$ cat src/rtl/sonar_ranger.sv
// HC-SR04 style ultrasonic ranger: trigger pulse, echo timing, prescaled cm conversion, angle tagging.
// Optional SONAR_AVG_EN: report the running mean of the last four non-timeout results.
module sonar_ranger #(
  parameter int TRIG_CYCLES    = 270,
  parameter int TICKS_PER_CM   = 1566,
  parameter int MAX_CM         = 400,
  parameter int TIMEOUT_CYCLES = 675000,
  parameter int HOLDOFF_CYCLES = 1620000
) (
  input  logic       clk,
  input  logic       nrst,
  input  logic       start,
  input  logic [7:0] angle,
  input  logic       echo,
  output logic       trig,
  output logic       busy,
  output logic [8:0] dist_cm,
  output logic [7:0] dist_angle,
  output logic       valid,
  output logic       timeout
);

  localparam int CNT_MAX0 = (TRIG_CYCLES > TIMEOUT_CYCLES) ? TRIG_CYCLES : TIMEOUT_CYCLES;
  localparam int CNT_MAX  = (CNT_MAX0 > HOLDOFF_CYCLES) ? CNT_MAX0 : HOLDOFF_CYCLES;
  localparam int CW       = $clog2(CNT_MAX);
  localparam int PW       = $clog2(TICKS_PER_CM);

  typedef enum logic [2:0] {
    S_IDLE, S_TRIG, S_WAIT, S_MEAS, S_DONE, S_HOLD
  } state_t;

  state_t        state_q, state_d;
  logic [CW-1:0] cnt_q, cnt_d;
  logic [PW-1:0] psc_q, psc_d;
  logic [8:0]    cm_q, cm_d, cm_inc_s;
  logic [7:0]    angle_q, angle_d;
  logic [2:0]    echo_q;
  logic          echo_rise_s, echo_fall_s;
  logic          done_s, res_to_s;
  logic [8:0]    res_cm_s;
  logic          trig_q, trig_d, busy_q, busy_d, valid_q, valid_d, to_q, to_d;
  logic [8:0]    dist_q, dist_d;
  logic [7:0]    dang_q, dang_d;
`ifdef SONAR_AVG_EN
  logic [8:0]    hist_q [4];
  logic [8:0]    hist_d [4];
  logic [2:0]    nh_q, nh_d;
  logic [10:0]   sum_q, sum_d;
  logic [9:0]    pair_s;
  logic [8:0]    avg_s;
`endif

  // echo_q[1] is the synchronised echo, echo_q[2] its previous value for edge detection
  assign echo_rise_s = echo_q[1] & ~echo_q[2];
  assign echo_fall_s = ~echo_q[1] & echo_q[2];

  // FSM next state, counters and measurement result
  always_comb begin
    state_d  = state_q;
    cnt_d    = cnt_q + CW'(1);
    psc_d    = psc_q;
    cm_d     = cm_q;
    angle_d  = angle_q;
    done_s   = 1'b0;
    res_cm_s = 9'd0;
    res_to_s = 1'b0;
    cm_inc_s = (cm_q < 9'(MAX_CM)) ? cm_q + 9'd1 : cm_q;
    case (state_q)
      S_IDLE: begin
        cnt_d = '0;
        if (start) begin
          angle_d = angle;
          state_d = S_TRIG;
        end else begin
          state_d = S_IDLE;
        end
      end
      S_TRIG: begin
        if (cnt_q == CW'(TRIG_CYCLES - 1)) begin
          cnt_d   = '0;
          state_d = S_WAIT;
        end else begin
          state_d = S_TRIG;
        end
      end
      S_WAIT: begin
        if (echo_rise_s) begin
          cnt_d   = '0;
          psc_d   = '0;
          cm_d    = 9'd0;
          state_d = S_MEAS;
        end else if (cnt_q == CW'(TIMEOUT_CYCLES - 1)) begin
          res_cm_s = 9'(MAX_CM);
          res_to_s = 1'b1;
          done_s   = 1'b1;
          state_d  = S_DONE;
        end else begin
          state_d = S_WAIT;
        end
      end
      S_MEAS: begin
        if (psc_q == PW'(TICKS_PER_CM - 1)) begin
          psc_d = '0;
          cm_d  = cm_inc_s;
        end else begin
          psc_d = psc_q + PW'(1);
        end
        // This cycle's tick counts, and timeout/saturation outranks a coincident fall
        if ((cnt_q == CW'(TIMEOUT_CYCLES - 1)) || (cm_d == 9'(MAX_CM))) begin
          res_cm_s = 9'(MAX_CM);
          res_to_s = 1'b1;
          done_s   = 1'b1;
          state_d  = S_DONE;
        end else if (echo_fall_s) begin
          res_cm_s = cm_d;
          res_to_s = 1'b0;
          done_s   = 1'b1;
          state_d  = S_DONE;
        end else begin
          state_d = S_MEAS;
        end
      end
      S_DONE: begin
        cnt_d   = '0;
        state_d = S_HOLD;
      end
      S_HOLD: begin
        if (cnt_q == CW'(HOLDOFF_CYCLES - 1)) begin
          cnt_d   = '0;
          state_d = S_IDLE;
        end else begin
          state_d = S_HOLD;
        end
      end
      default: begin
        cnt_d   = '0;
        state_d = S_IDLE;
      end
    endcase
  end

  // Output registers, and the optional averaging history
  always_comb begin
    trig_d  = (state_d == S_TRIG);
    busy_d  = (state_d != S_IDLE);
    valid_d = done_s;
    dist_d  = dist_q;
    dang_d  = dang_q;
    to_d    = to_q;
`ifdef SONAR_AVG_EN
    hist_d = hist_q;
    nh_d   = nh_q;
    sum_d  = sum_q;
    pair_s = {1'b0, res_cm_s} + {1'b0, hist_q[0]};
    avg_s  = res_cm_s;
    if (done_s && !res_to_s) begin
      hist_d[0] = res_cm_s;
      hist_d[1] = hist_q[0];
      hist_d[2] = hist_q[1];
      hist_d[3] = hist_q[2];
      sum_d = sum_q + {2'b00, res_cm_s} - ((nh_q == 3'd4) ? {2'b00, hist_q[3]} : 11'd0);
      nh_d  = (nh_q == 3'd4) ? 3'd4 : nh_q + 3'd1;
      // Three samples use only the newest two so the divide stays a shift
      case (nh_d)
        3'd1:       avg_s = res_cm_s;
        3'd2, 3'd3: avg_s = 9'(pair_s >> 1);
        3'd4:       avg_s = 9'(sum_d >> 2);
        default:    avg_s = res_cm_s;
      endcase
    end else begin
      avg_s = res_cm_s;
    end
`endif
    if (done_s) begin
      dang_d = angle_q;
      to_d   = res_to_s;
`ifdef SONAR_AVG_EN
      dist_d = res_to_s ? 9'(MAX_CM) : avg_s;
`else
      dist_d = res_cm_s;
`endif
    end else begin
      dist_d = dist_q;
    end
  end

  // State, counters, echo synchroniser and output registers
  always_ff @(posedge clk or negedge nrst) begin
    if (!nrst) begin
      state_q <= S_IDLE;
      cnt_q   <= '0;
      psc_q   <= '0;
      cm_q    <= 9'd0;
      angle_q <= 8'd0;
      echo_q  <= 3'd0;
      trig_q  <= 1'b0;
      busy_q  <= 1'b0;
      valid_q <= 1'b0;
      to_q    <= 1'b0;
      dist_q  <= 9'd0;
      dang_q  <= 8'd0;
`ifdef SONAR_AVG_EN
      for (int i = 0; i < 4; i++) hist_q[i] <= 9'd0;
      nh_q  <= 3'd0;
      sum_q <= 11'd0;
`endif
    end else begin
      state_q <= state_d;
      cnt_q   <= cnt_d;
      psc_q   <= psc_d;
      cm_q    <= cm_d;
      angle_q <= angle_d;
      echo_q  <= {echo_q[1:0], echo};
      trig_q  <= trig_d;
      busy_q  <= busy_d;
      valid_q <= valid_d;
      to_q    <= to_d;
      dist_q  <= dist_d;
      dang_q  <= dang_d;
`ifdef SONAR_AVG_EN
      hist_q <= hist_d;
      nh_q   <= nh_d;
      sum_q  <= sum_d;
`endif
    end
  end

  assign trig       = trig_q;
  assign busy       = busy_q;
  assign valid      = valid_q;
  assign timeout    = to_q;
  assign dist_cm    = dist_q;
  assign dist_angle = dang_q;

endmodule

$ cat config.mk
export PLATFORM = asap7
export DESIGN_NAME = sonar_ranger
export DESIGN_NICKNAME = d
export VERILOG_FILES = /design/src/rtl/sonar_ranger.sv
export SDC_FILE = /design/constraint.sdc
export NUM_CORES = 1
export LEC_CHECK = 0
export BUFFER_PORTS_ARGS = -buffer_cell BUFx4_ASAP7_75t_R
export CORE_MARGIN = 1.2
export CORE_UTILIZATION = 65
export CORNER = TC
export CTS_CLUSTER_SIZE = 25
export DETAILED_ROUTE_END_ITERATION = 8
export PLACE_DENSITY_LB_ADDON = 0.12
export SYNTH_ARGS = -nofsm -noshare
export SYNTH_HDL_FRONTEND = slang
export SYNTH_SLANG_ARGS = --single-unit
$ cat constraint.sdc
# times in ps, capacitances in fF
create_clock -name clk -period 1094 [get_ports clk]
set_clock_uncertainty 15 [all_clocks]
set_input_delay 54.7 -clock clk [delete_from_list [all_inputs] [get_ports clk]]
set_output_delay 54.7 -clock clk [all_outputs]
set_load 3 [all_outputs]
$ cat asap7_excerpts/config.mk
# Excerpt of asap7/config.mk
# The design's config.mk overrides what is set with ?=.
export DONT_USE_CELLS          = *x1p*_ASAP7* *xp*_ASAP7*
export DONT_USE_CELLS          += SDF* ICG*
export IO_PLACER_H             ?= M4
export IO_PLACER_V             ?= M5
export PLACE_DENSITY ?= 0.60
export MIN_ROUTING_LAYER       ?= M2
export MIN_CLK_ROUTING_LAYER   ?= M4
export MAX_ROUTING_LAYER       ?= M7
$ cat asap7_excerpts/tech.lef
# Excerpt of asap7/lef/asap7_tech_1x_201209.lef
LAYER M2
  TYPE ROUTING ;
  DIRECTION HORIZONTAL ;
  WIDTH 0.018 ;
  PITCH 0.045 0.036 ;
END M2
LAYER M3
  TYPE ROUTING ;
  DIRECTION VERTICAL ;
  PITCH 0.036 ;
  WIDTH 0.018 ;
END M3
LAYER M4
  TYPE ROUTING ;
  DIRECTION HORIZONTAL ;
  PITCH 0.048 ;
  WIDTH 0.024 ;
END M4
LAYER M5
  TYPE ROUTING ;
  DIRECTION VERTICAL ;
  PITCH 0.048 ;
  WIDTH 0.024 ;
END M5
LAYER M6
  TYPE ROUTING ;
  DIRECTION HORIZONTAL ;
  PITCH 0.064 ;
  WIDTH 0.032 ;
END M6
LAYER M7
  TYPE ROUTING ;
  DIRECTION VERTICAL ;
  PITCH 0.064 ;
  WIDTH 0.032 ;
  TYPE ROUTING ;
  DIRECTION VERTICAL ;
END M7
# Excerpt of asap7/lef/asap7sc7p5t_28_R_1x_220121a.lef
SITE asap7sc7p5t
  CLASS CORE ;
  SIZE 0.054 BY 0.270 ;
END asap7sc7p5t
$ cat asap7_excerpts/setRC.tcl
# Excerpt of asap7/setRC.tcl
# kohm/um and fF/um, for estimates until the routed wires are extracted.
set_layer_rc -layer M2 -resistance 4.62311E-02 -capacitance 1.84542E-01
set_layer_rc -layer M3 -resistance 3.63251E-02 -capacitance 1.53955E-01
set_layer_rc -layer M4 -resistance 2.03083E-02 -capacitance 1.89434E-01
set_layer_rc -layer M5 -resistance 1.93005E-02 -capacitance 1.71593E-01
set_layer_rc -layer M6 -resistance 1.18619E-02 -capacitance 1.76146E-01
set_layer_rc -layer M7 -resistance 1.25311E-02 -capacitance 1.47030E-01
set_wire_rc -signal -resistance 3.23151E-02 -capacitance 1.73323E-01
set_wire_rc -clock -resistance 5.13971E-02 -capacitance 1.44549E-01
$ cat asap7_excerpts/cells.lib
/* An excerpt, not the whole library; the values are those that the flow read. It holds, for a
   selection of cell families, the type with the most instances after synthesis (run 1). It also
   covers part of the worst setup path after layout (run 1). Delay tables are given for some arcs of
   that path, cut to the rows and columns near its slews and loads. Units and nominal conditions,
   the same in each file, are given once. Everything else is left out. */
/* asap7/lib/NLDM/asap7sc7p5t_AO_RVT_TT_nldm_211120.lib.gz */
library (asap7sc7p5t_AO_RVT_TT_nldm_211120) {
  delay_model : table_lookup;
  capacitive_load_unit (1,ff);
  leakage_power_unit : "1pW";
  time_unit : "1ps";
  voltage_unit : "1V";
  input_threshold_pct_fall : 50;
  input_threshold_pct_rise : 50;
  nom_temperature : 25;
  nom_voltage : 0.7;
  output_threshold_pct_fall : 50;
  output_threshold_pct_rise : 50;
  slew_lower_threshold_pct_fall : 10;
  slew_lower_threshold_pct_rise : 10;
  slew_upper_threshold_pct_fall : 90;
  slew_upper_threshold_pct_rise : 90;
  operating_conditions (PVT_0P7V_25C) {
    process : 1;
    temperature : 25;
    voltage : 0.7;
  }
  cell (AO21x1_ASAP7_75t_R) {
    area : 0.08748;
    leakage_power () {
      value : 121.333;
    }
    pin (Y) {
      direction : output;
      function : "(A1 * A2) + (B)";
      max_capacitance : 46.08;
    }
    pin (A1) {
      direction : input;
      capacitance : 0.556025;
    }
    pin (A2) {
      direction : input;
      capacitance : 0.57002;
    }
    pin (B) {
      direction : input;
      capacitance : 0.570737;
    }
  }
}
/* asap7/lib/NLDM/asap7sc7p5t_INVBUF_RVT_TT_nldm_220122.lib.gz */
library (asap7sc7p5t_INVBUF_RVT_TT_nldm_211120) {
  lu_table_template (delay_template_7x7_x1) {
    variable_1 : input_net_transition;
    variable_2 : total_output_net_capacitance;
  }
  cell (INVx1_ASAP7_75t_R) {
    area : 0.04374;
    leakage_power () {
      value : 51.1588;
    }
    pin (Y) {
      direction : output;
      function : "!A";
      max_capacitance : 46.08;
    }
    pin (A) {
      direction : input;
      capacitance : 0.619928;
    }
  }
  cell (INVx3_ASAP7_75t_R) {
    area : 0.0729;
    pin (Y) {
      direction : output;
      function : "!A";
      max_capacitance : 92.16;
      timing () {
        related_pin : "A";
        timing_sense : negative_unate;
        timing_type : combinational;
        cell_fall (delay_template_7x7_x1) {
          index_1 ("80, 160, 320");
          index_2 ("2.88, 5.76, 11.52");
          values ( \
            "19.1248, 26.7309, 38.0251", \
            "24.9279, 35.4328, 51.2369", \
            "31.8208, 46.311, 68.1924" \
          );
        }
      }
    }
    pin (A) {
      direction : input;
      capacitance : 1.76686;
    }
  }
}
/* asap7/lib/NLDM/asap7sc7p5t_OA_RVT_TT_nldm_211120.lib.gz */
library (asap7sc7p5t_OA_RVT_TT_nldm_211120) {
  lu_table_template (delay_template_7x7_x1) {
    variable_1 : input_net_transition;
    variable_2 : total_output_net_capacitance;
  }
  cell (OAI21x1_ASAP7_75t_R) {
    area : 0.11664;
    pin (Y) {
      direction : output;
      function : "(!A1 * !A2) + (!B)";
      max_capacitance : 46.08;
      timing () {
        related_pin : "A2";
        timing_sense : negative_unate;
        timing_type : combinational;
        cell_rise (delay_template_7x7_x1) {
          index_1 ("20, 40, 80");
          index_2 ("11.52, 23.04");
          values ( \
            "56.3046, 100.952", \
            "61.8334, 106.403", \
            "72.5953, 117.166" \
          );
        }
      }
    }
    pin (A1) {
      direction : input;
      capacitance : 1.1124;
    }
    pin (A2) {
      direction : input;
      capacitance : 0.952497;
    }
    pin (B) {
      direction : input;
      capacitance : 1.25069;
    }
  }
}
/* asap7/lib/NLDM/asap7sc7p5t_SEQ_RVT_TT_nldm_220123.lib */
library (asap7sc7p5t_SEQ_RVT_TT_nldm_220123) {
  cell (DFFASRHQNx1_ASAP7_75t_R) {
    area : 0.37908;
    leakage_power () {
      value : 288.555;
    }
    pin (QN) {
      direction : output;
      function : "IQN";
      max_capacitance : 46.08;
    }
    pin (CLK) {
      direction : input;
      capacitance : 0.462899;
    }
    pin (D) {
      direction : input;
      capacitance : 0.561679;
    }
    pin (RESETN) {
      direction : input;
      capacitance : 0.73979;
    }
    pin (SETN) {
      direction : input;
      capacitance : 1.07945;
    }
    ff (IQN,IQNN) {
      clear : "!SETN";
      clocked_on : "CLK";
      next_state : "!D";
      preset : "!RESETN";
    }
  }
}
/* asap7/lib/NLDM/asap7sc7p5t_SIMPLE_RVT_TT_nldm_211120.lib.gz */
library (asap7sc7p5t_SIMPLE_RVT_TT_nldm_211120) {
  lu_table_template (delay_template_7x7_x1) {
    variable_1 : input_net_transition;
    variable_2 : total_output_net_capacitance;
  }
  cell (AND5x2_ASAP7_75t_R) {
    area : 0.2916;
    pin (Y) {
      direction : output;
      function : "(A * B * C * D * E)";
      max_capacitance : 368.64;
      timing () {
        related_pin : "D";
        timing_sense : positive_unate;
        timing_type : combinational;
        cell_fall (delay_template_7x7_x1) {
          index_1 ("10, 20, 40");
          index_2 ("5.76, 11.52, 23.04");
          values ( \
            "36.5739, 46.5772, 65.6818", \
            "40.091, 50.0823, 69.1961", \
            "47.4615, 57.4731, 76.5663" \
          );
        }
      }
    }
    pin (A) {
      direction : input;
      capacitance : 0.997415;
    }
    pin (B) {
      direction : input;
      capacitance : 0.948971;
    }
    pin (C) {
      direction : input;
      capacitance : 0.977818;
    }
    pin (D) {
      direction : input;
      capacitance : 0.947618;
    }
    pin (E) {
      direction : input;
      capacitance : 0.934934;
    }
  }
  cell (NAND3x1_ASAP7_75t_R) {
    area : 0.16038;
    pin (Y) {
      direction : output;
      function : "(!A) + (!B) + (!C)";
      max_capacitance : 46.08;
      timing () {
        related_pin : "C";
        timing_sense : negative_unate;
        timing_type : combinational;
        cell_fall (delay_template_7x7_x1) {
          index_1 ("20, 40, 80");
          index_2 ("0.72, 1.44, 2.88");
          values ( \
            "11.9263, 14.1592, 18.3681", \
            "14.2507, 16.7711, 21.4005", \
            "17.0553, 20.2174, 25.7189" \
          );
        }
      }
    }
    pin (A) {
      direction : input;
      capacitance : 1.29358;
    }
    pin (B) {
      direction : input;
      capacitance : 1.26033;
    }
    pin (C) {
      direction : input;
      capacitance : 1.208;
    }
  }
  cell (OR5x1_ASAP7_75t_R) {
    area : 0.11664;
    pin (Y) {
      direction : output;
      function : "(A) + (B) + (C) + (D) + (E)";
      max_capacitance : 46.08;
      timing () {
        related_pin : "B";
        timing_sense : positive_unate;
        timing_type : combinational;
        cell_fall (delay_template_7x7_x1) {
          index_1 ("20, 40, 80");
          index_2 ("1.44, 2.88, 5.76");
          values ( \
            "48.015, 55.2629, 67.1346", \
            "52.3407, 59.5825, 71.4489", \
            "60.2643, 67.7799, 79.8665" \
          );
        }
      }
    }
    pin (A) {
      direction : input;
      capacitance : 0.516661;
    }
    pin (B) {
      direction : input;
      capacitance : 0.469667;
    }
    pin (C) {
      direction : input;
      capacitance : 0.468006;
    }
    pin (D) {
      direction : input;
      capacitance : 0.468636;
    }
    pin (E) {
      direction : input;
      capacitance : 0.505944;
    }
  }
}
Word level (Yosys, flattened, before mapping)
Index checks and enable logic that the tools add are counted.
- register bits: 76
- bits of input ports: 12
- output and inout port bits: 21
- word-level logic and storage cells: 70
- $add $sub $neg: 3
- order comparisons: 1
- eq/ne operators: 12
- mux-type cells: 32
- bitwise operators: 4
- reductions and logical operators: 6
- operators by type and width (cell ; count):
    $pmux 21 s4 ; 1
    $mux 9 ; 8
    $mux 21 ; 3
    $pmux 9 s2 ; 2
    $mux 11 ; 2
    $pmux 11 s2 ; 1
    $add 21x1->21 const B ; 1
    $eq 21x20->1 const B ; 1
    $eq 21x21->1 const B ; 1
    $eq 21x9->1 const B ; 1
    $pmux 3 s6 ; 1
    $mux 3 ; 5
    $add 11x1->11 const B ; 1
    $eq 11x11->1 const B ; 1
    $add 9x1->9 const B ; 1
    $eq 9x9->1 const B ; 1
    $lt 9x9->1 const B ; 1
    $eq 3x1->1 const B ; 2
    $eq 3x2->1 const B ; 2
    $eq 3x3->1 const B ; 2
    $mux 1 ; 6
    $pmux 1 s2 ; 2
    $reduce_and 2->1 ; 2
    $logic_not 3->1 ; 1
    7 further kinds ; 9

Depth between registers and ports, before layout
Gate-level depths: netlist (run 1).
- depth in word-level cells: 9
- mapped depth: 9

Least setup slack after synthesis (run 1)
OpenSTA, ideal clock, no wires.
- path type: reg2reg
- from: register cnt_q[1]
- to: register cnt_q[19]
- setup time: 18.8 ps
- data arrival time: 397.7 ps
- data required time: 1060.2 ps
- slack: 662.5 ps
- cell stages (with the launch flop): 8
- buffers on the path: 0
- clock period less this slack: 431.5 ps
- cell sequence: DFFASRHQNx1 -> OR5x1 -> OR4x1 -> OR3x1 -> OR4x1 -> OR3x1 -> XOR2x2 -> AND2x2
- cells in the longest elaborated chain, start to end: 3
- elaborated cells between the ends (all ways): 7
- classes of those cells: add/sub: 1; eq/ne: 2; mux: 4
- ends and longest elaborated chain (element ; line ; RTL):
    from (decl) ; 33 ; logic [CW-1:0] cnt_q, cnt_d;
    from (signal assigned) ; 209 ; cnt_q <= cnt_d;
    $add 21x1->21 (tied with other cells) ; 60 ; cnt_d = cnt_q + CW'(1);
    $mux 21, on equally long branches ; 128, 79, 87 ;
    $pmux 21 s4 (*) ; 68 ; case (state_q)
    via cnt_d[19] ; 33 ;
The timed path passes the listed nets; every way through them passes the cells marked *.
A chain may end at the register's enable or synchronous reset.

Final worst setup path (run 1)
- from: register psc_q[8]
- to: register busy_q (netlist: busy)
- cells in the longest elaborated chain, start to end: 8
- ends and longest elaborated chain (element ; line ; RTL):
    from (decl) ; 34 ; logic [PW-1:0] psc_q, psc_d;
    from (signal assigned) ; 210 ; psc_q <= psc_d;
    $eq 11x11->1 ; 102 ; if (psc_q == PW'(TICKS_PER_CM - 1)) begin
    $mux 9 ; 102 ;
    $mux 9 ; 68 ;
    $eq 9x9->1 ; 109 ; if ((cnt_q == CW'(TIMEOUT_CYCLES - 1)) || (cm_d == 9'(MAX_CM))) begin
    $logic_or 1x1->1 ; 109 ;
    $mux 3 ; 109 ;
    $pmux 3 s6 ; 68 ;
    $reduce_bool 3->1 ; 145 ; busy_d = (state_d != S_IDLE);
    via busy_d ; 41 ; logic trig_q, trig_d, busy_q, busy_d, valid_q, valid_d, to_q, to_d;
    to (signal assigned) ; 215 ; busy_q <= busy_d;
    to (decl) ; 41 ;
The timed path passes the listed nets, and every way through them passes these cells. The select of a mux whose other input is x is not followed.

Cells and area after synthesis (run 1), for the excerpt's cell types
- instances and area (cell type ; count ; area of all instances (µm²)):
    DFFASRHQNx1 ; 76 ; 28.810
    INVx1 ; 48 ; 2.100
    AO21x1 ; 25 ; 2.187
    OAI21x1 ; 17 ; 1.983
    OR5x1 ; 7 ; 0.816
    NAND3x1 ; 3 ; 0.481
    AND5x2 ; 1 ; 0.292
    INVx3 ; 1 ; 0.073
    types not in the excerpt (25) ; 220 ; 22.278
    all cells ; 398 ; 59.020

Worst setup path after layout (run 1), arc by arc
Extracted parasitics: loads include the wires, and delays are computed at the effective capacitance, not at the whole load.
- path type: reg2reg
- launch clock arrival: 64.2 ps
- arc by arc (cell type ; arc ; edges ; input wire delay (ps) ; slew at the input (ps) ; output load (fF) ; arc delay (ps) ; arrival at the output (ps)):
    DFFASRHQNx1 ; CLK to QN ; rise to rise ; 0.0 ; 37.2 ; 5.44 ; 87.2 ; 151.5
    NAND3x1 ; C to Y ; rise to fall ; 0.4 ; 62.3 ; 0.68 ; 15.6 ; 167.5
    OR5x1 ; E to Y ; fall to fall ; 0.1 ; 18.1 ; 5.21 ; 68.8 ; 236.3
    OR5x1 ; B to Y ; fall to fall ; 1.3 ; 50.1 ; 4.77 ; 69.3 ; 306.9
    XNOR2x1 ; B to Y ; fall to fall ; 0.2 ; 46.8 ; 2.22 ; 34.7 ; 341.9
    AND5x2 ; D to Y ; fall to fall ; 0.2 ; 24.9 ; 9.79 ; 48.0 ; 390.1
    OAI21x1 ; A2 to Y ; fall to rise ; 1.7 ; 41.9 ; 16.23 ; 79.9 ; 471.6
    INVx3 ; A to Y ; rise to fall ; 1.1 ; 153.8 ; 6.01 ; 35.3 ; 508.0
    OR3x1 ; B to Y ; fall to fall ; 0.2 ; 43.8 ; 0.73 ; 36.1 ; 544.3
- data arrival time: 544.3 ps
- data required time: 1139.7 ps
- slack: 595.4 ps

==> results of run 1 <==
==> report_power, final <==
| part | internal [mW] | switching (mW) |
|---|---|---|
| clock | 0.0152 | 0.0297 |
| combinational | 0.0112 | 0.0106 |
| sequential | 0.0597 | 0.00801 |
==> layer usage <==
layer,routed length (um),GRT usage (%),up-vias,part of all wire [%]
M1,-,-,1555,-
M2,346,21.31,2273,33
M3,543,20.18,292,52
M4,123,2.089,35,12
M5,25,2.689,0,2.4
M6,0,0,0,0
M7,0,0,-,0
==> metrics by stage <==
stage | power (mW) | area (um2) | setup slack, ps | util [%]
after floorplan | 0.08667 | 62.30 | 662.5 | -
after global placement | 0.08998 | 66.35 | 611.2 | 76.49
after detailed placement | 0.09067 | 66.35 | 604.0 | 76.49
after CTS | 0.1347 | 68.44 | 597.1 | 78.89
after global routing | 0.1394 | 68.51 | 582.0 | 78.97
final | 0.1345 | 68.51 | 595.4 | 78.97
==> area by class of cell <==
type,count,area [um2]
Fill cell,414,18.24
Tie cell,76,3.324
Tap cell,68,1.983
Inverter,49,2.172
Timing Repair Buffer,43,4.068
Sequential cell,76,28.81
Multi-Input combinational cell,258,26.80
Clock inverter,5,0.4228
Clock buffer,11,0.9331
==> worst max path at each step <==
stage | from | endpoint | cells past startpoint
after floorplan | cnt_q[1] | cnt_q[19] | 7
after global placement | psc_q[8] | dist_cm[5] | 8
after detailed placement | psc_q[8] | dist_cm[6] | 8
after CTS | psc_q[8] | busy | 8
after global routing | psc_q[8] | dist_cm[1] | 8
final | psc_q[8] | busy | 8
==> state kept, by name (all words and copies together) (netlist names), 3 cells and up <==
signal and flops:
cnt_q 21, cm_q 9, angle_q 8, dist_angle 8
dist_cm 9, echo_q 3, psc_q 11, state_q 3
==> critical path, stage by stage (launching register included) <==
cell and delay [ps]:
DFFASRHQNx1 87, NAND3x1 16, OR5x1 69, OR5x1 69, XNOR2x1 35, AND5x2 48
OAI21x1 80, INVx3 35, OR3x1 36
==> kinds of logic (layout without fill, tap and decap cells) <==
| group | Yosys count | in the layout | share of synthesized area, % |
|---|---|---|---|
| simple gates | 160 | 160 | 25.96 |
| compound gates | 93 | 93 | 18.06 |
| flops | 76 | 76 | 48.81 |
| buf+inv | 63 | 108 | 5.707 |
| xor+xnor | 5 | 5 | 1.383 |
| other cells | 1 | 76 | 0.07411 |
==> what timing repair did <==
action | CTS | global route
hold buffers | 10 | 1
endpoints found under the hold margin | 9 | 2
endpoints found under the setup margin | 0 | 0
==> layout by cell type (no fill, tap or decap), types with 4 or more instances in the layout <==
| cell | synthesis | routed |
|---|---|---|
| AND2x2 | 11 | 11 |
| AND3x1 | 24 | 24 |
| AND4x1 | 10 | 10 |
| AND5x1 | 5 | 5 |
| AO21x1 | 25 | 25 |
| AO31x2 | 4 | 4 |
| AO32x1 | 7 | 7 |
| AOI21x1 | 8 | 8 |
| AOI22x1 | 5 | 5 |
| BUFx2 | 10 | 21 |
| BUFx4 | 0 | 32 |
| DFFASRHQNx1 | 76 | 76 |
| INVx1 | 48 | 48 |
| NAND2x1 | 24 | 24 |
| NOR2x1 | 21 | 21 |
| OA211x2 | 13 | 13 |
| OA21x2 | 11 | 11 |
| OAI21x1 | 17 | 17 |
| OR2x2 | 14 | 14 |
| OR3x1 | 24 | 24 |
| OR4x1 | 12 | 12 |
| OR5x1 | 7 | 7 |
| TIEHIx1 | 1 | 76 |
==> results.py, run 1 <==
metrics = {
    "critical_path": {
        "path_max_fanout": 15,
        "reg2reg_depth": 8,
        "path_class": "flop to flop",
        "required_ps": 1140,
        "worst_setup_path_end_kind": "flop",
        "crit-reg2reg-launch": "psc_q[8]",
        "r2r_end": "busy",
        "startpoint_type": "flop",
        "r2r_setup_slack_ps": 595,
        "worstPathArrival_ps": 544,
    },
    "clock_tree": {
        "max-clock-path-buffers": 2,
        "clk_latency_ps": 66,
        "cts_tree": "built",
        "cts_htree_levels": 3,
        "cts_setup_buffers": 0,
        "clkTransAtPathRegs_ps": 40,
        "numCtsBuffers": 9,
        "cts-resized-gates": 0,
        "clkSinkCount": 76,
        "cts-root-buf": "BUFx2",
    },
    "synthesis": {
        "ys_seq_area_share_pct": 48.81,
        "synth_area_um2": 59.02,
        "yosysTopAreaCell": "DFFASRHQNx1",
        "synth_ff_type": "DFFASRHQNx1",
        "yosys.area.top_type_share_pct": 48.81,
        "synth_cells": 398,
        "yosysMostFrequentCell": "DFFASRHQNx1",
        "synth.top_cells.by_count": "76 x DFFASRHQNx1, 48 x INVx1, 25 x AO21x1",
        "syn_avg_cell_area_um2": 0.1483,
        "netlist-cell-type-count": 33,
        "synth-seq-cells": 76,
        "ys_async_sr_fraction_pct": 100.0,
        "yosys_warnings": 1,
        "synthTopCellsByArea": "DFFASRHQNx1 49%, AO21x1 3.7%, AND3x1 3.6%, INVx1 3.6%, NAND2x1 3.6%",
    },
    "routing": {
        "via_count": 4155,
        "drt-pass1-iter-count": 4,
        "routed_via_density": 7.090,
        "detail-route-antenna-nets": 0,
        "wl_um": 1039,
        "wl_per_cell_um": 1.773,
        "drtIter0Drc": 131,
        "drc": 0,
    },
    "power_and_ir_drop": {
        "ir_worst_vdd_v": 0.0007729,
        "p_leak_nw": 50.73,
        "powerDensity_nw_per_um2": 1963,
    },
    "timing": {
        "fmax_ghz": 2.006,
        "finalSetupTns_ps": 0,
        "setup_viol": 0,
        "drv_slew": 0,
        "rsz0062_at_grt": "false",
        "fin_crit_ps": 498.6,
        "whs_ps": 8.793,
        "period_share_pct": 45.58,
        "max_slew_margin_pct": 40.64,
        "hold_viol_final": 0,
        "worstMarginPinSlew_ps": 189.9,
    },
    "floorplan": {
        "io_pins": 33,
        "core_um2": 86.75,
        "die_y_um": 11.93,
        "die_area_um2": 142.3,
        "initial_core_util_pct": 68.03,
        "fp.dieW_um": 11.93,
        "placementRows": 34,
    },
    "final_layout": {
        "diodes": 0,
        "drive_gt1_share_pct": 22.97,
        "final_nets": 525,
        "finalNonFillerCells": 586,
        "area_growth_pct": 16.08,
    },
    "global_routing": {
        "grt_pass1_wl_um": 1763,
        "grtUsageTotal_pct": 9.483,
        "grt_overflow": 0,
        "grt_start_max_net_pins": 77,
        "grt_pass1_vias": 3855,
    },
    "placement": {
        "dpl.hpwl_um": 756,
        "gp_congestion": 0.6301,
        "dp.cells": 559,
        "portBuffers": 32,
    },
    "min_path": {
        "hp-class": "input port to flop",
        "holdPathEnd": "echo_q[0]",
        "min_delay_path_depth": 3,
        "hold_start": "echo",
    },
    "job": {
        "maxCapViolCount": 0,
    },
    "run_status": {
        "status": "finished clean",
    },
}
No activity file was read; power rests on OpenSTA's default activity.
==> run 2: changes to the inputs <==
ABC_AREA = 1   (was not set)
CORE_UTILIZATION = 55   (was 65)
clock period = 440 ps   (was 1094 ps; I/O delays follow)
==> results.py, run 2 <==
metrics = {
    "final_layout": {
        "final_nets": 634,
        "final_common_cell": "INVx1",
        "drive_gt1_share_pct": 19.94,
        "largest_register_ff_count": 21,
        "diodes": 0,
        "area_growth_pct": 19.02,
        "finalInstanceArea_um2": 76.18,
        "top_regs": "cnt_q: 21 flops, psc_q: 11 flops",
        "largest_register": "cnt_q",
        "mostFrequentLayoutCells": "96 x INVx1, 76 x DFFASRHQNx1, 76 x TIEHIx1",
    },
    "critical_path": {
        "slowest_delay_ps": 86,
        "cp.buffers_inverters": 4,
        "path_cells": "NAND2x1, OAI21x1, INVx3, NOR2x2, INVx2, NOR2x2, AOI21x1, OAI21x1, NOR2x1, AOI21x1, AOI21x1, BUFx6f, INVx1, AOI21x1",
        "cp_slowest_cell": "DFFASRHQNx1",
        "worst_setup_path_end_kind": "flop",
        "path_max_fanout": 17,
        "worstPathArrival_ps": 439,
        "reg2reg_depth": 14,
        "r2r_end": "dist_cm[8]",
        "startpoint": "cm_q[4]",
        "crit_top_cell": "AOI21x1",
        "required_ps": 470,
        "crit_end": "dist_cm[8]",
        "critPathTopFamily": "compound AO/OA/AOI/OAI gates",
        "path_class": "flop to flop",
        "startpoint_type": "flop",
        "cp_num_cells": 14,
        "r2r_setup_slack_ps": 31,
        "crit-reg2reg-launch": "cm_q[4]",
    },
    "clock_tree": {
        "clkSinkCount": 76,
        "cts_tree": "built",
        "max-clock-path-buffers": 2,
        "clkTransAtPathRegs_ps": 26,
        "clk_latency_ps": 66,
        "numCtsBuffers": 9,
        "cts_htree_levels": 3,
        "cts_setup_buffers": 0,
        "cts-root-buf": "BUFx4",
    },
    "timing": {
        "setup_viol": 0,
        "worstMarginPinSlew_ps": 133.8,
        "rsz0062_at_grt": "false",
        "drv_slew": 0,
        "fin_crit_ps": 408.7,
        "finalSetupTns_ps": 0,
        "period_share_pct": 92.89,
        "max_slew_margin_pct": 58.19,
        "fmax_ghz": 2.447,
        "hold_viol_final": 0,
    },
    "global_routing": {
        "grtUsageTotal_pct": 8.040,
        "grt_overflow": 0,
        "grt_pass1_vias": 4126,
        "grt_start_max_net_pins": 77,
        "grt_pass1_wl_um": 1908,
    },
    "routing": {
        "drt-pass1-iter-count": 4,
        "detail-route-antenna-nets": 0,
        "routed_via_density": 6.275,
        "top_layer": "M5",
        "drtIter0Drc": 99,
        "drc": 0,
        "wl_m2_um": 450,
        "wl_um": 1093,
        "via_count": 4424,
        "routed-wl-m3_um": 536,
        "wl_per_cell_um": 1.550,
        "dr_wl_m4_um": 83,
    },
    "min_path": {
        "hp-class": "input port to asynchronous set/reset pin",
    },
    "floorplan": {
        "io_pins": 33,
        "initial_core_util_pct": 56.85,
        "die_y_um": 13.19,
        "placementRows": 39,
        "core_um2": 112.6,
        "fp.dieW_um": 13.19,
        "die_area_um2": 173.9,
    },
    "synthesis": {
        "ys_async_sr_fraction_pct": 100.0,
        "syn_avg_cell_area_um2": 0.1333,
        "synthTopCellsByArea": "DFFASRHQNx1 45%, NOR2x1 8.9%, INVx1 6.6%, NAND2x1 5.7%, AOI21x1 4.0%",
        "synth_ff_type": "DFFASRHQNx1",
        "yosysMostFrequentCell": "INVx1",
        "synth_cells": 480,
        "synth_area_um2": 64.01,
        "synth.top_cells.by_count": "96 x INVx1, 76 x DFFASRHQNx1, 65 x NOR2x1, 42 x NAND2x1, 29 x AO21x1",
        "synth-seq-cells": 76,
        "yosys.area.top_type_share_pct": 45.01,
        "ys_seq_area_share_pct": 45.01,
        "yosysTopAreaCell": "DFFASRHQNx1",
        "yosys_warnings": 1,
        "netlist-cell-type-count": 32,
    },
    "placement": {
        "place_area_um2": 72.49,
        "gp_congestion": 0.5672,
        "portBuffers": 32,
        "dpl.hpwl_um": 795.3,
    },
    "job": {
        "maxCapViolCount": 0,
    },
    "power_and_ir_drop": {
        "powerDensity_nw_per_um2": 3468,
        "ir_worst_vdd_v": 0.002119,
        "p_leak_nw": 61.08,
    },
    "run_status": {
        "status": "finished clean",
    },
}
==> run 2: changes by cell type in the layout (fill, tap and decap cells not counted), sizes merged, moves of 6 or more <==
| cell | delta |
|---|---|
| OA211 | -13 |
| AND2 | +10 |
| BUF | +22 |
| OR3 | -19 |
| NOR2 | +46 |
| AND4 | -6 |
| AOI21 | +14 |
| INV | +51 |
| OR2 | -10 |
| OR4 | -10 |
| NAND2 | +18 |
==> run 2: worst min path at each step <==
stage	from	to	slack [ps]	cells after the start
finish	nrst	dist_angle[6]	2	4
global route	angle[6]	angle_q[6]	0.5	4
CTS	angle[7]	angle_q[7]	0.5	4
detailed placement	echo	echo_q[0]	20	1
global placement	echo	echo_q[0]	20	1
floorplan	nrst	angle_q[0]	-14	0
==> run 2: kinds of logic (layout without fill, tap and decap cells) <==
logic type / count (synthesis) / count (layout) / share of synthesized area [%]
simple gates: 196 / 196 / 29.38
buf+inv: 109 / 181 / 8.337
compound gates: 92 / 92 / 15.69
flops: 76 / 76 / 45.01
xor+xnor: 6 / 6 / 1.503
other cells: 1 / 76 / 0.06834
==> run 2: final cells by class <==
class,count,area (um2)
sequential,76,28.81
clock buffer,9,0.9185
timing repair buffer,67,6.080
clock inverter,7,0.6269
tie,76,3.324
fill,606,36.41
multi-input combinational,294,29.82
inverter,98,4.330
tap,78,2.274
==> run 2: power by group <==
part | internal [mW] | total [mW] | switching (mW)
clock network | 0.0450 | 0.124 | 0.0788
logic | 0.00579 | 0.0168 | 0.0110
registers | 0.123 | 0.124 | 0.000231
total | 0.174 | 0.264 | 0.0901
==> run 2: stage by stage <==
| step | cells | setup WS [ps] | power (mW) | hold slack, ps | util (%) |
|---|---|---|---|---|---|
| 2_1_floorplan | 555 | 40.78 | 0.1337 | -14.16 | - |
| 3_3_place_gp | 661 | 37.73 | 0.1403 | 19.54 | 64.39 |
| 3_5_place_dp | 661 | 28.92 | 0.1403 | 19.58 | 64.39 |
| 4_1_cts | 702 | 29.73 | 0.2655 | 0.4781 | 67.47 |
| 5_1_grt | 705 | 13.35 | 0.2743 | 0.5117 | 67.66 |
| 6_report | 705 | 31.27 | 0.2642 | 1.840 | 67.66 |
==> run 2: what timing repair did <==
item,CTS,global route
hold endpoints to repair,85,3
endpoints found under the setup margin,0,0
hold buffers,25,3
==> run 2: per-layer routing <==
layer / track usage [%] / up-vias
M6: 0 / 0
M4: 2.016 / 25
M2: 19.94 / 2458
M3: 15.44 / 201
M5: 2.097 / 0
M7: 0 / -
M1: - / 1740
==> run 2: worst reg2reg max path, stage by stage (launching register included) <==
cell	delay, ps
DFFASRHQNx1	86
NAND2x1	27
OAI21x1	25
INVx3	23
NOR2x2	19
INVx2	13
NOR2x2	17
AOI21x1	22
OAI21x1	13
NOR2x1	14
AOI21x1	18
AOI21x1	21
BUFx6f	30
INVx1	28
AOI21x1	18
